$ cat config.mk
export PLATFORM = asap7
export DESIGN_NAME = pc_unit
export DESIGN_NICKNAME = d
export VERILOG_FILES = /design/src/rtl/pc_pkg.sv /design/src/rtl/pc_redirect_buf.sv /design/src/rtl/pc_unit.sv
export SDC_FILE = /design/constraint.sdc
export NUM_CORES = 1
export LEC_CHECK = 0
export ABC_AREA = 1
export BUFFER_PORTS_ARGS = -buffer_cell BUFx2_ASAP7_75t_R
export CAP_MARGIN = 20
export CORE_ASPECT_RATIO = 0.9
export CORE_MARGIN = 1
export CORE_UTILIZATION = 55
export CORNER = BC
export CTS_CLUSTER_DIAMETER = 40
export DETAILED_ROUTE_END_ITERATION = 10
export GPL_TIMING_DRIVEN = 0
export PLACE_DENSITY = 0.83
export SLEW_MARGIN = 20
export SYNTH_ARGS = -nofsm -noshare
export SYNTH_HDL_FRONTEND = slang
export SYNTH_SLANG_ARGS = --single-unit
$ cat constraint.sdc
# times in ps, capacitances in fF
create_clock -name clk -period 230 [get_ports clk]
set_clock_uncertainty 20 [all_clocks]
set_input_delay 23 -clock clk [delete_from_list [all_inputs] [get_ports clk]]
set_output_delay 23 -clock clk [all_outputs]
set_load 10 [all_outputs]
$ cat src/rtl/pc_pkg.sv
// Shared definitions for the program-counter unit and the CSR block.
package pc_pkg;

  typedef enum logic {
    BOOT = 1'b0,
    RUN  = 1'b1
  } pc_state_e;

  localparam int unsigned PC_INC           = 4;
  localparam logic [31:0] PC_RESET_VEC_DEF = 32'h0000_0000;
  localparam logic [31:0] PC_TRAP_VEC_DEF  = 32'h0000_0040;

endpackage

$ cat src/rtl/pc_redirect_buf.sv
// One-entry pending-redirect register: holds a redirect that arrived while fetch was stalled.
module pc_redirect_buf
  import pc_pkg::*;
#(
  parameter int unsigned XLEN = 32
) (
  input  logic            clk,
  input  logic            rst,
  input  logic            load,
  input  logic            clear,
  input  logic [XLEN-1:0] load_target,
  output logic            valid,
  output logic [XLEN-1:0] target
);

  // Clear has priority; the top never asserts both in the same cycle.
  always_ff @(posedge clk or negedge rst) begin
    if (!rst) begin
      valid  <= 1'b0;
      target <= '0;
    end else if (clear) begin
      valid  <= 1'b0;
    end else if (load) begin
      valid  <= 1'b1;
      target <= load_target;
    end
  end

endmodule

$ cat src/rtl/pc_unit.sv
// Sequenced program counter with stall, redirect, trap and mret.
// Optional macro PC_MISALIGN_TRAP_EN: misaligned redirect targets trap instead of being aligned.
module pc_unit
  import pc_pkg::*;
#(
  parameter int unsigned     XLEN      = 32,
  parameter int unsigned     IMEM_AW   = 8,
  parameter logic [XLEN-1:0] RESET_VEC = XLEN'(PC_RESET_VEC_DEF),
  parameter logic [XLEN-1:0] TRAP_VEC  = XLEN'(PC_TRAP_VEC_DEF)
) (
  input  logic               clk,
  input  logic               rst,
  input  logic               stall,
  input  logic               redirect_valid,
  input  logic [XLEN-1:0]    redirect_target,
  input  logic               trap_req,
  input  logic               mret_req,
  output logic [XLEN-1:0]    pc_o,
  output logic [XLEN-1:0]    pc_plus4_o,
  output logic [IMEM_AW-1:0] imem_addr_o,
  output logic [XLEN-1:0]    epc_o,
  output logic               fetch_valid_o,
  output logic               misalign_o
);

  localparam logic [XLEN-1:0] ALIGN_MASK = ~(XLEN'(3));

  if (IMEM_AW + 2 > XLEN) begin : g_bad_aw
    $error("pc_unit: IMEM_AW+2 must not exceed XLEN");
  end

  pc_state_e       state_q, state_d;
  logic [XLEN-1:0] pc_d, epc_d;
  logic [XLEN-1:0] buf_target, sel_target;
  logic            buf_valid, buf_load, buf_clear;
  logic            fetch_valid_d, misalign_d;

  assign pc_plus4_o  = pc_o + XLEN'(PC_INC);
  assign imem_addr_o = pc_o[IMEM_AW+1:2];
  // A live redirect beats an older buffered one.
  assign sel_target  = redirect_valid ? redirect_target : buf_target;

  pc_redirect_buf #(
    .XLEN(XLEN)
  ) u_redirect_buf (
    .clk        (clk),
    .rst        (rst),
    .load       (buf_load),
    .clear      (buf_clear),
    .load_target(redirect_target),
    .valid      (buf_valid),
    .target     (buf_target)
  );

  always_ff @(posedge clk or negedge rst) begin
    if (!rst) begin
      state_q       <= BOOT;
      pc_o          <= RESET_VEC;
      epc_o         <= '0;
      fetch_valid_o <= 1'b0;
      misalign_o    <= 1'b0;
    end else begin
      state_q       <= state_d;
      pc_o          <= pc_d;
      epc_o         <= epc_d;
      fetch_valid_o <= fetch_valid_d;
      misalign_o    <= misalign_d;
    end
  end

  // Next-state and next-PC priority: trap, mret, stall, redirect/pending, sequential.
  always_comb begin
    state_d       = state_q;
    pc_d          = pc_o;
    epc_d         = epc_o;
    misalign_d    = 1'b0;
    buf_load      = 1'b0;
    buf_clear     = 1'b0;
    fetch_valid_d = 1'b0;
    case (state_q)
      BOOT: state_d = RUN;
      RUN: begin
        if (trap_req) begin
          pc_d      = TRAP_VEC;
          epc_d     = pc_o;
          buf_clear = 1'b1;
        end else if (mret_req) begin
          pc_d      = epc_o & ALIGN_MASK;
          buf_clear = 1'b1;
        end else if (stall) begin
          buf_load  = redirect_valid;
        end else if (redirect_valid || buf_valid) begin
          buf_clear = 1'b1;
`ifdef PC_MISALIGN_TRAP_EN
          if (sel_target[1:0] != 2'b00) begin
            pc_d       = TRAP_VEC;
            epc_d      = pc_o;
            misalign_d = 1'b1;
          end else begin
            pc_d       = sel_target;
          end
`else
          pc_d = sel_target & ALIGN_MASK;
`endif
        end else begin
          pc_d = pc_plus4_o;
        end
      end
      default: state_d = BOOT;
    endcase
    fetch_valid_d = (state_d == RUN);
  end

endmodule

==> results.cfg, run 1 <==
[timing]
drv_slew = 0
finalSetupTns_ps = -1246
hold_violations = 0
layout_setup_ws_ps = -55.87
setup_viol = 37
finalCriticalPeriod_ps = 285.9
rsz0062_at_grt = true
worst_pin_slew_ps = 95.92
min_period_over_period_pct = 124.3
max_freq_mhz = 3498
slew_headroom_pct = 70.02

[synth]
syn_inst = 682
synth_comb_area_leader = compound AO/OA/AOI/OAI gates
netlist-cell-type-count = 30
synth_area_leaders = DFFASRHQNx1, AO21x1, NOR2x1, NAND2x1, XOR2x2
yosys.area_share.simple_pct = 23.34
ys_seq_area_share_pct = 39.45
netlist_area_um2 = 88.40
synth_top_area_share_pct = 39.45
synth-compound-area-share_pct = 23.59
synth_xor_area_share_pct = 4.354
postSynthAreaPerCell_um2 = 0.1296
ys_warn_count = 1
synthAdderAreaFrac_pct = 0
yosys.area.top_type = DFFASRHQNx1
synth_seq_cells = 92

[final_layout]
multi_input_area_um2 = 46.51
drive_above_1_share_pct = 42.29
post-route-util_pct = 78.82
instances_no_fill = 1190
syn2layout_area_growth_pct = 40.72
regArea_um2 = 34.88
fin_nets = 1137
diodes = 0
n_fill_cell = 723

[die]
num_io_pins = 144
fp.coreArea_um2 = 157.8
dieArea_um2 = 215.5
row_count = 44
die-width_um = 15.36
initial_core_util_pct = 56.01
die_y_um = 14.03

[setup_path]
critical-path-slowest-cell = DFFASRHQNx1
r2r.worst_path.cells = 9
end_kind = output port
cp_common_cell = BUFx6f
cp_max_fo = 5
worstSetupPathType = reg2out
worst_ep_arrival_time_ps = 243
crit_required_ps = 187
path_cells = NOR2x1 > NAND2x1 > NOR2x2 > BUFx6f > AND2x4 > XOR2x2 > BUFx6f
critPathLaunchType = register
cpPeakStageDelay_ps = 57

[routing]
routed_wl_um = 2387
wl_per_cell_um = 2.006
drc = 0
via_count = 7834
ant_nets = 0
highest_layer = M5
first_pass_iters = 4
wl_m2_um = 780
route.m4.wl_um = 335
wl_m3_um = 1189
drt-initial-drc-count = 189
vias_per_cell = 6.583

[placed_design]
dp_hpwl_um = 1615
dpl_worst_slack_ps = -23.80
portBuffers = 133
gp_congestion = 0.5772
dp_cells = 1003

[run_status]
violations = setup timing
status = finished with violations

[global_route]
grt_usage_pct = 13.35
grt_max_degree = 39
grt-ovfl-total = 0
grt_first_pass_wirelength_um = 3633
first_global_vias = 7256

[clock_network]
cts_tree = built
clk_path_buf_depth = 2
clkSlewWorstSetupHoldPaths_ps = 22
cts-root-buf = BUFx4
clkSinkCount = 92
clk_latency_ps = 51
htree_levels = 3
cts_buffers = 9

[worst_hold_path]
hold_depth = 5
hold_class = in2reg

[power]
p_total_w = 0.002120
ir_drop_v = 0.005848
powerDensity_nw_per_um2 = 17040
leakagePower_nw = 66.04

[run]
maxCapViolCount = 0
-- worst max-delay path, delay by kind of cell (launching register included) --
family        cells  cell delay [ps]
xor+xnor          1               26
buf+inv           2               35
flops             1               57
simple gates      4               70
-- kinds of logic after synthesis --
family / Yosys count
simple gates: 219
other cells: 2
flops: 92
compound gates: 209
xor+xnor: 24
buf+inv: 136
-- where the power goes --
group | internal (W) | switching, W
clock | 0.000137 | 0.000213
sequential | 0.000590 | 0.0000883
combinational | 0.000441 | 0.000650
-- through the flow --
stage          hold slack, ps  instance area, um^2
2_1_floorplan          -13.90                93.04
3_3_place_gp            19.18                105.3
3_5_place_dp            9.708                106.0
4_1_cts               0.04831                121.8
5_1_grt               -0.2086                124.4
6_report               0.5271                124.4
-- cell type report --
cell class	count	share of cell area (%)
Multi-Input combinational cell	452	37.39
Sequential cell	92	28.04
Timing Repair Buffer	308	21.17
Buffer	56	3.633
Tie cell	100	3.516
Inverter	80	3.000
Tap cell	88	2.063
Clock buffer	11	0.9845
Clock inverter	3	0.2110
-- layer usage --
layer | track usage, % | vias to the layer above
M6 | 0 | 0
M1 | - | 2879
M2 | 30.47 | 4144
M4 | 3.735 | 104
M7 | 0 | -
M3 | 27.32 | 707
M5 | 3.542 | 0
-- cells in the mapped netlist, drive strengths merged --
cell	number
OAI21	23
NAND3	4
DFFASRHQN	92
AND3	2
INV	80
AO21	133
OAI22	8
NOR2	139
AO221	1
AO32	1
TIEHI	1
TIELO	1
XOR2	23
AOI21	25
BUF	56
AND2	4
XNOR2	1
OA21	10
AOI211	2
AOI22	4
NAND2	69
OA211	2
AND4	1
-- registers in the layout, summed over array words and instances, names as in the netlist --
| register | flops |
|---|---|
| state_q | 1 |
| u_redirect_buf.target | 30 |
| epc_o | 30 |
| u_redirect_buf.valid | 1 |
| pc_o | 30 |
-- final timing paths --
check                                    start  slack, ps                   endpoint
min in group asynchronous                  rst          4                   epc_o[4]
hold / removal             redirect_target[24]        0.5  u_redirect_buf.target[24]
setup reg to reg                       pc_o[9]        -10                   pc_o[18]
hold reg to reg                      epc_o[12]         25                   pc_o[12]
setup / recovery                       pc_o[9]        -56             pc_plus4_o[18]
max in group asynchronous                  rst        120                   pc_o[18]
-- repair_timing --
action                     CTS  global route
resized for setup           96            11
hold buffers               114             3
setup endpoints to repair   36            36
hold endpoints to repair   153             3
pin swaps                   27            36
setup buffers               36            22
-- placed cells by master, fill, tap and decap left out, types with 9 or more instances in the layout --
master       instances
TIEHIx1             93
AO21x1             133
INVx1               68
DFFASRHQNx1         92
BUFx3               63
NOR2x2              20
NAND2x2             15
INVx2                9
NAND2x1             54
BUFx4                9
OAI21x1             23
XOR2x2              23
BUFx6f              34
AOI21x1             25
NOR2x1             119
BUFx2              263
OA21x2              10
(Power assumes the default switching activity.)
==> run 2: changes to the inputs <==
--- a/config.mk
+++ b/config.mk
@@ -8,14 +8,16 @@
 export ABC_AREA = 1
 export BUFFER_PORTS_ARGS = -buffer_cell BUFx2_ASAP7_75t_R
 export CAP_MARGIN = 20
+export CELL_PAD_IN_SITES_DETAIL_PLACEMENT = 1
+export CELL_PAD_IN_SITES_GLOBAL_PLACEMENT = 2
 export CORE_ASPECT_RATIO = 0.9
 export CORE_MARGIN = 1
-export CORE_UTILIZATION = 55
+export CORE_UTILIZATION = 36
 export CORNER = BC
 export CTS_CLUSTER_DIAMETER = 40
 export DETAILED_ROUTE_END_ITERATION = 10
 export GPL_TIMING_DRIVEN = 0
-export PLACE_DENSITY = 0.83
+export PLACE_DENSITY = 0.84
 export SLEW_MARGIN = 20
 export SYNTH_ARGS = -nofsm -noshare
 export SYNTH_HDL_FRONTEND = slang
==> run 2 against run 1 <==
Net effect: the flow still finishes with violations (setup timing); critical path depth stayed put; wire length is 9.2% higher; sequential cell count unchanged; critical path type unchanged.
==> results.cfg, run 2 (synthesis gave the netlist of run 1 again) <==
[final_layout]
n_fill_cell = 1812
final_cell_mix = BUFx2, AO21x1, NOR2x1
design_area_um2 = 125.1
post-route-util_pct = 52.09
diodes = 0
multi_input_area_um2 = 46.20
drive_above_1_share_pct = 42.20
regArea_um2 = 34.88
layout_commonest_cell = BUFx2
instances_no_fill = 1217
fin_nets = 1142
syn2layout_area_growth_pct = 41.51
largestRegisters = epc_o (30), pc_o (30), u_redirect_buf.target (30)

[global_route]
grt_max_degree = 43
first_global_vias = 7306
grt-ovfl-total = 0
grt_first_pass_wirelength_um = 3970
grt_usage_pct = 10.12

[power]
ir_drop_v = 0.006877
powerDensity_nw_per_um2 = 17500
p_total_w = 0.002189
leakagePower_nw = 65.66

[clock_network]
clk_latency_ps = 50
clkSinkCount = 92
clkSlewWorstSetupHoldPaths_ps = 23
cts-root-buf = BUFx4
cts_tree = built
cts_buffers = 9
htree_levels = 3
clk_path_buf_depth = 2

[die]
initial_core_util_pct = 36.81
num_io_pins = 144
row_count = 54
fp.coreArea_um2 = 240.1
die_y_um = 16.87
dieArea_um2 = 312.3
die-width_um = 18.52

[routing]
first_pass_iters = 4
ant_nets = 0
routed_wl_um = 2607
via_count = 7676
drt-initial-drc-count = 100
drc = 0
wl_per_cell_um = 2.142
vias_per_cell = 6.307

[setup_path]
crit_family = simple AND/OR/NAND/NOR gates
critPathBufInv = 1
path_cells = NOR2x1 > NAND2x1 > NOR2x2 > NAND2x1 > NOR2x1 > XOR2x2 > BUFx3
critPathLaunchType = register
worstSetupPathDepth = 7
r2r.worst_path.cells = 9
worst_ep_arrival_time_ps = 241
end_kind = output port
crit_required_ps = 187
reg2reg_from = pc_o[7]
worstSetupPathType = reg2out
critical-path-slowest-cell = DFFASRHQNx1
cpPeakStageDelay_ps = 59
cp_max_fo = 5
crit_start = pc_o[7]

[placed_design]
place_area_um2 = 106.5
portBuffers = 133
gp_congestion = 0.5616
dp_cells = 1023
dp_hpwl_um = 1872

[timing]
drv_slew = 0
rsz0062_at_grt = true
layout_setup_ws_ps = -54.47
setup_viol = 34
finalSetupTns_ps = -1249
max_freq_mhz = 3515
hold_violations = 0
slew_headroom_pct = 72.41
worst_pin_slew_ps = 88.30
finalCriticalPeriod_ps = 284.5
min_period_over_period_pct = 123.7

[run_status]
violations = setup timing
status = finished with violations

[run]
maxCapViolCount = 0

[worst_hold_path]
hold_class = in2async
==> run 2: cell types whose count changed in the layout (fill, tap and decap cells not counted), moves of 2 or more <==
| cell | before | now |
|---|---|---|
| BUFx6f | 34 | 27 |
| BUFx2 | 263 | 275 |
| NAND2x1 | 54 | 56 |
| INVx2 | 9 | 6 |
| INVx1 | 68 | 70 |
| BUFx3 | 63 | 60 |
| NAND2x2 | 15 | 13 |
| BUFx8 | 0 | 2 |
| BUFx4f | 1 | 3 |
==> run 2: path summary, 6_finish.rpt <==
kind / slack, ps / to
worst min register to register: 26 / pc_o[13]
worst max register to register: -7 / pc_o[12]
min in group clk: 4 / u_redirect_buf.target[24]
worst max-delay path: -54 / pc_plus4_o[27]
max in group asynchronous: 122 / u_redirect_buf.target[18]
worst min-delay path: 2 / epc_o[7]
==> run 2: per-layer routing <==
metal	routed length (um)	global-route usage, %	vias up
M4	224	2.261	92
M7	0	0	-
M5	77	2.260	0
M2	1026	23.93	4226
M3	1278	20.72	466
M1	-	-	2892
M6	0	0	0
==> run 2: cell type report <==
type / instances / share of cell area, %
well taps: 108 / 2.517
plain buffers: 56 / 3.683
tie cells: 100 / 3.497
inverters: 80 / 2.972
clock buffers: 13 / 1.387
flip-flops and latches: 92 / 27.88
repair buffers: 313 / 20.90
multi-input cells: 452 / 36.93
clock inverters: 3 / 0.2331
==> run 2: stage by stage <==
| step | hold WS, ps | setup WS, ps |
|---|---|---|
| floorplan | -13.90 | -39.27 |
| global placement | 19.27 | -26.27 |
| finish | 2.125 | -54.47 |
| CTS | 0.06310 | -54.99 |
| detailed placement | 6.467 | -26.99 |
| global route | 2.447 | -64.88 |
==> run 2: what timing repair did <==
action,CTS,global route
pin swaps,21,14
endpoints found under the setup margin,40,34
hold buffers,129,0
setup buffers,39,10
gates resized for setup,80,12
endpoints found under the hold margin,153,0
==> run 2: where the power goes <==
part           total, W  switching, W  internal [W]  leakage, nW
clock          0.000429      0.000227      0.000201         1.67
sequential     0.000677     0.0000871      0.000590         10.2
combinational   0.00108      0.000647      0.000436         53.8
total           0.00219      0.000962       0.00123         65.7
==> run 2: worst min-delay path, cell delays in order <==
cell   delay [ps]
BUFx2          10
BUFx2          11
BUFx2          12
BUFx3          11
BUFx2          31
==> run 3: changes to the inputs <==
==> constraint.sdc (replaced) <==
# times in ps, capacitances in fF
create_clock -name clk -period 230 [get_ports clk]
set_clock_uncertainty 20 [all_clocks]
set_input_delay 46 -clock clk [delete_from_list [all_inputs] [get_ports clk]]
set_output_delay 46 -clock clk [all_outputs]
set_load 10 [all_outputs]
==> run 3 against run 2 <==
Net effect: the flow still finishes with violations (setup timing); sequential share of layout area hardly changed; sequential cell count stayed put; clock-buffer cell count is 4 lower; utilization hardly changed; clock power is 18% lower; combinational power hardly changed; critical endpoint is now pc_plus4_o[21]; highest routed layer unchanged.
==> results.cfg, run 3 (synthesis gave the netlist of run 1 again) <==
[setup_path]
r2r.worst_path.cells = 9
reg2reg_slack_ps = -5
worst_ep_arrival_time_ps = 239
critPathCapture = pc_plus4_o[21]
path_cells = NOR2x1 > NAND2x2 > NOR2x2 > NAND2x2 > NOR2x2 > XOR2x2 > BUFx6f
cpPeakStageDelay_ps = 56
critical-path-slowest-cell = DFFASRHQNx1
crit_start = pc_o[7]
regToRegEndpoint = pc_o[21]
crit_required_ps = 164
reg2reg_from = pc_o[7]
end_kind = output port
critPathLaunchType = register
cp_max_fo = 5
worstSetupPathType = reg2out

[final_layout]
final_cell_mix = BUFx2, AO21x1, NOR2x1
multi_input_area_um2 = 46.38
layout_commonest_cell = BUFx2
regArea_um2 = 34.88
fin_nets = 1099
drive_above_1_share_pct = 41.56
n_fill_cell = 1775
instances_no_fill = 1174
diodes = 0
largestRegisters = epc_o (30), pc_o (30), u_redirect_buf.target (30)
syn2layout_area_growth_pct = 41.48

[placed_design]
dp_hpwl_um = 1849
gp_congestion = 0.5646
dpl_worst_slack_ps = -48.67
portBuffers = 133
dp_cells = 1023

[die]
fp.coreArea_um2 = 240.1
die_y_um = 16.87
dieArea_um2 = 312.3
initial_core_util_pct = 36.81
row_count = 54
num_io_pins = 144
die-width_um = 18.52

[clock_network]
clk_latency_ps = 51
clk_path_buf_depth = 2
cts-root-buf = BUFx4
cts_buffers = 9
cts_tree = built
clkSinkCount = 92
htree_levels = 3
clkSlewWorstSetupHoldPaths_ps = 23

[timing]
rsz0062_at_grt = true
drv_slew = 0
finalCriticalPeriod_ps = 305.3
hold_violations = 0
max_freq_mhz = 3276
slew_headroom_pct = 73.58
min_period_over_period_pct = 132.7
setup_viol = 36
layout_setup_ws_ps = -75.25
worst_pin_slew_ps = 84.56

[power]
powerDensity_nw_per_um2 = 17000
ir_drop_v = 0.006351
leakagePower_nw = 68.68

[global_route]
grt_max_degree = 48
grt_use_m4_pct = 2.773
gr-usage-m2_pct = 23.54
first_global_vias = 6976
grt_usage_pct = 9.786
m3_usage_pct = 19.23
grt_first_pass_wirelength_um = 3836
grt-ovfl-total = 0
grt_busiest_layer = M2

[routing]
drc = 0
drt-initial-drc-count = 118
via_count = 7337
ant_nets = 0
routed_wl_um = 2534
vias_per_cell = 6.250
wl_per_cell_um = 2.158
first_pass_iters = 4

[run_status]
violations = setup timing
status = finished with violations

[run]
maxCapViolCount = 0

[worst_hold_path]
hold_class = in2reg
[run 3: cell count changes in the layout (fill, tap and decap cells not counted), sizes merged]
| cell | delta |
|---|---|
| INV | +3 |
| CKINVDC | +1 |
| BUF | -47 |
[run 3: repair_timing]
item	in CTS	in global routing
endpoints found under the setup margin	59	60
gates cloned	0	0
gates resized for setup	174	39
hold buffers	63	0
hold endpoints to repair	76	0
setup buffers	54	20
pin swaps	27	20
[run 3: area by class of cell]
class,instances,share of cell area [%]
tie cells,100,3.497
inverters,80,3.287
repair buffers,270,20.44
multi-input cells,452,37.08
clock buffers,9,0.7344
well taps,108,2.518
clock inverters,7,0.6412
plain buffers,56,3.917
flip-flops and latches,92,27.89
[run 3: worst max-delay path, delay by kind of cell (launching register included)]
| family | cells | cell delay [ps] |
|---|---|---|
| xor gates and xnor gates | 1 | 27 |
| buffers and inverters | 1 | 17 |
| DFF | 1 | 56 |
| and+or+nand+nor | 5 | 84 |
[run 3: layer usage]
| metal | vias to the layer above | wire length [um] |
|---|---|---|
| M7 | - | 0 |
| M6 | 0 | 0 |
| M5 | 0 | 77 |
| M4 | 90 | 199 |
| M3 | 386 | 1208 |
| M2 | 4055 | 1049 |
| M1 | 2806 | - |
[run 3: how the worst min path moves through the flow]
stage,start,to,slack (ps),depth (start not counted)
after floorplan,rst,epc_o[10],9,0
after global routing,mret_req,pc_o[3],4,4
final,mret_req,pc_o[11],4,4
after CTS,mret_req,pc_o[11],2,4
after detailed placement,epc_o[13],pc_o[13],29,2
after global placement,epc_o[11],pc_o[11],28,2
[run 3: through the flow]
step                setup TNS (ps)  utilization (%)  hold WS (ps)  total power (W)  instance area [um^2]
floorplan                    -1627                -         9.097         0.001413                 93.06
global placement             -1063            44.10         28.45         0.001593                 105.9
detailed placement           -1059            44.38         29.07         0.001600                 106.6
CTS                          -1777            50.99         2.171         0.002093                 122.4
global route                 -2120            52.08         3.803         0.002189                 125.1
finish                       -1802            52.08         3.856         0.002126                 125.1
[run 3: report_power, final]
part	internal, W	switching, W	total, W
clock	0.000114	0.000237	0.000352
combinational	0.000449	0.000650	0.00110
sequential	0.000590	0.0000860	0.000676
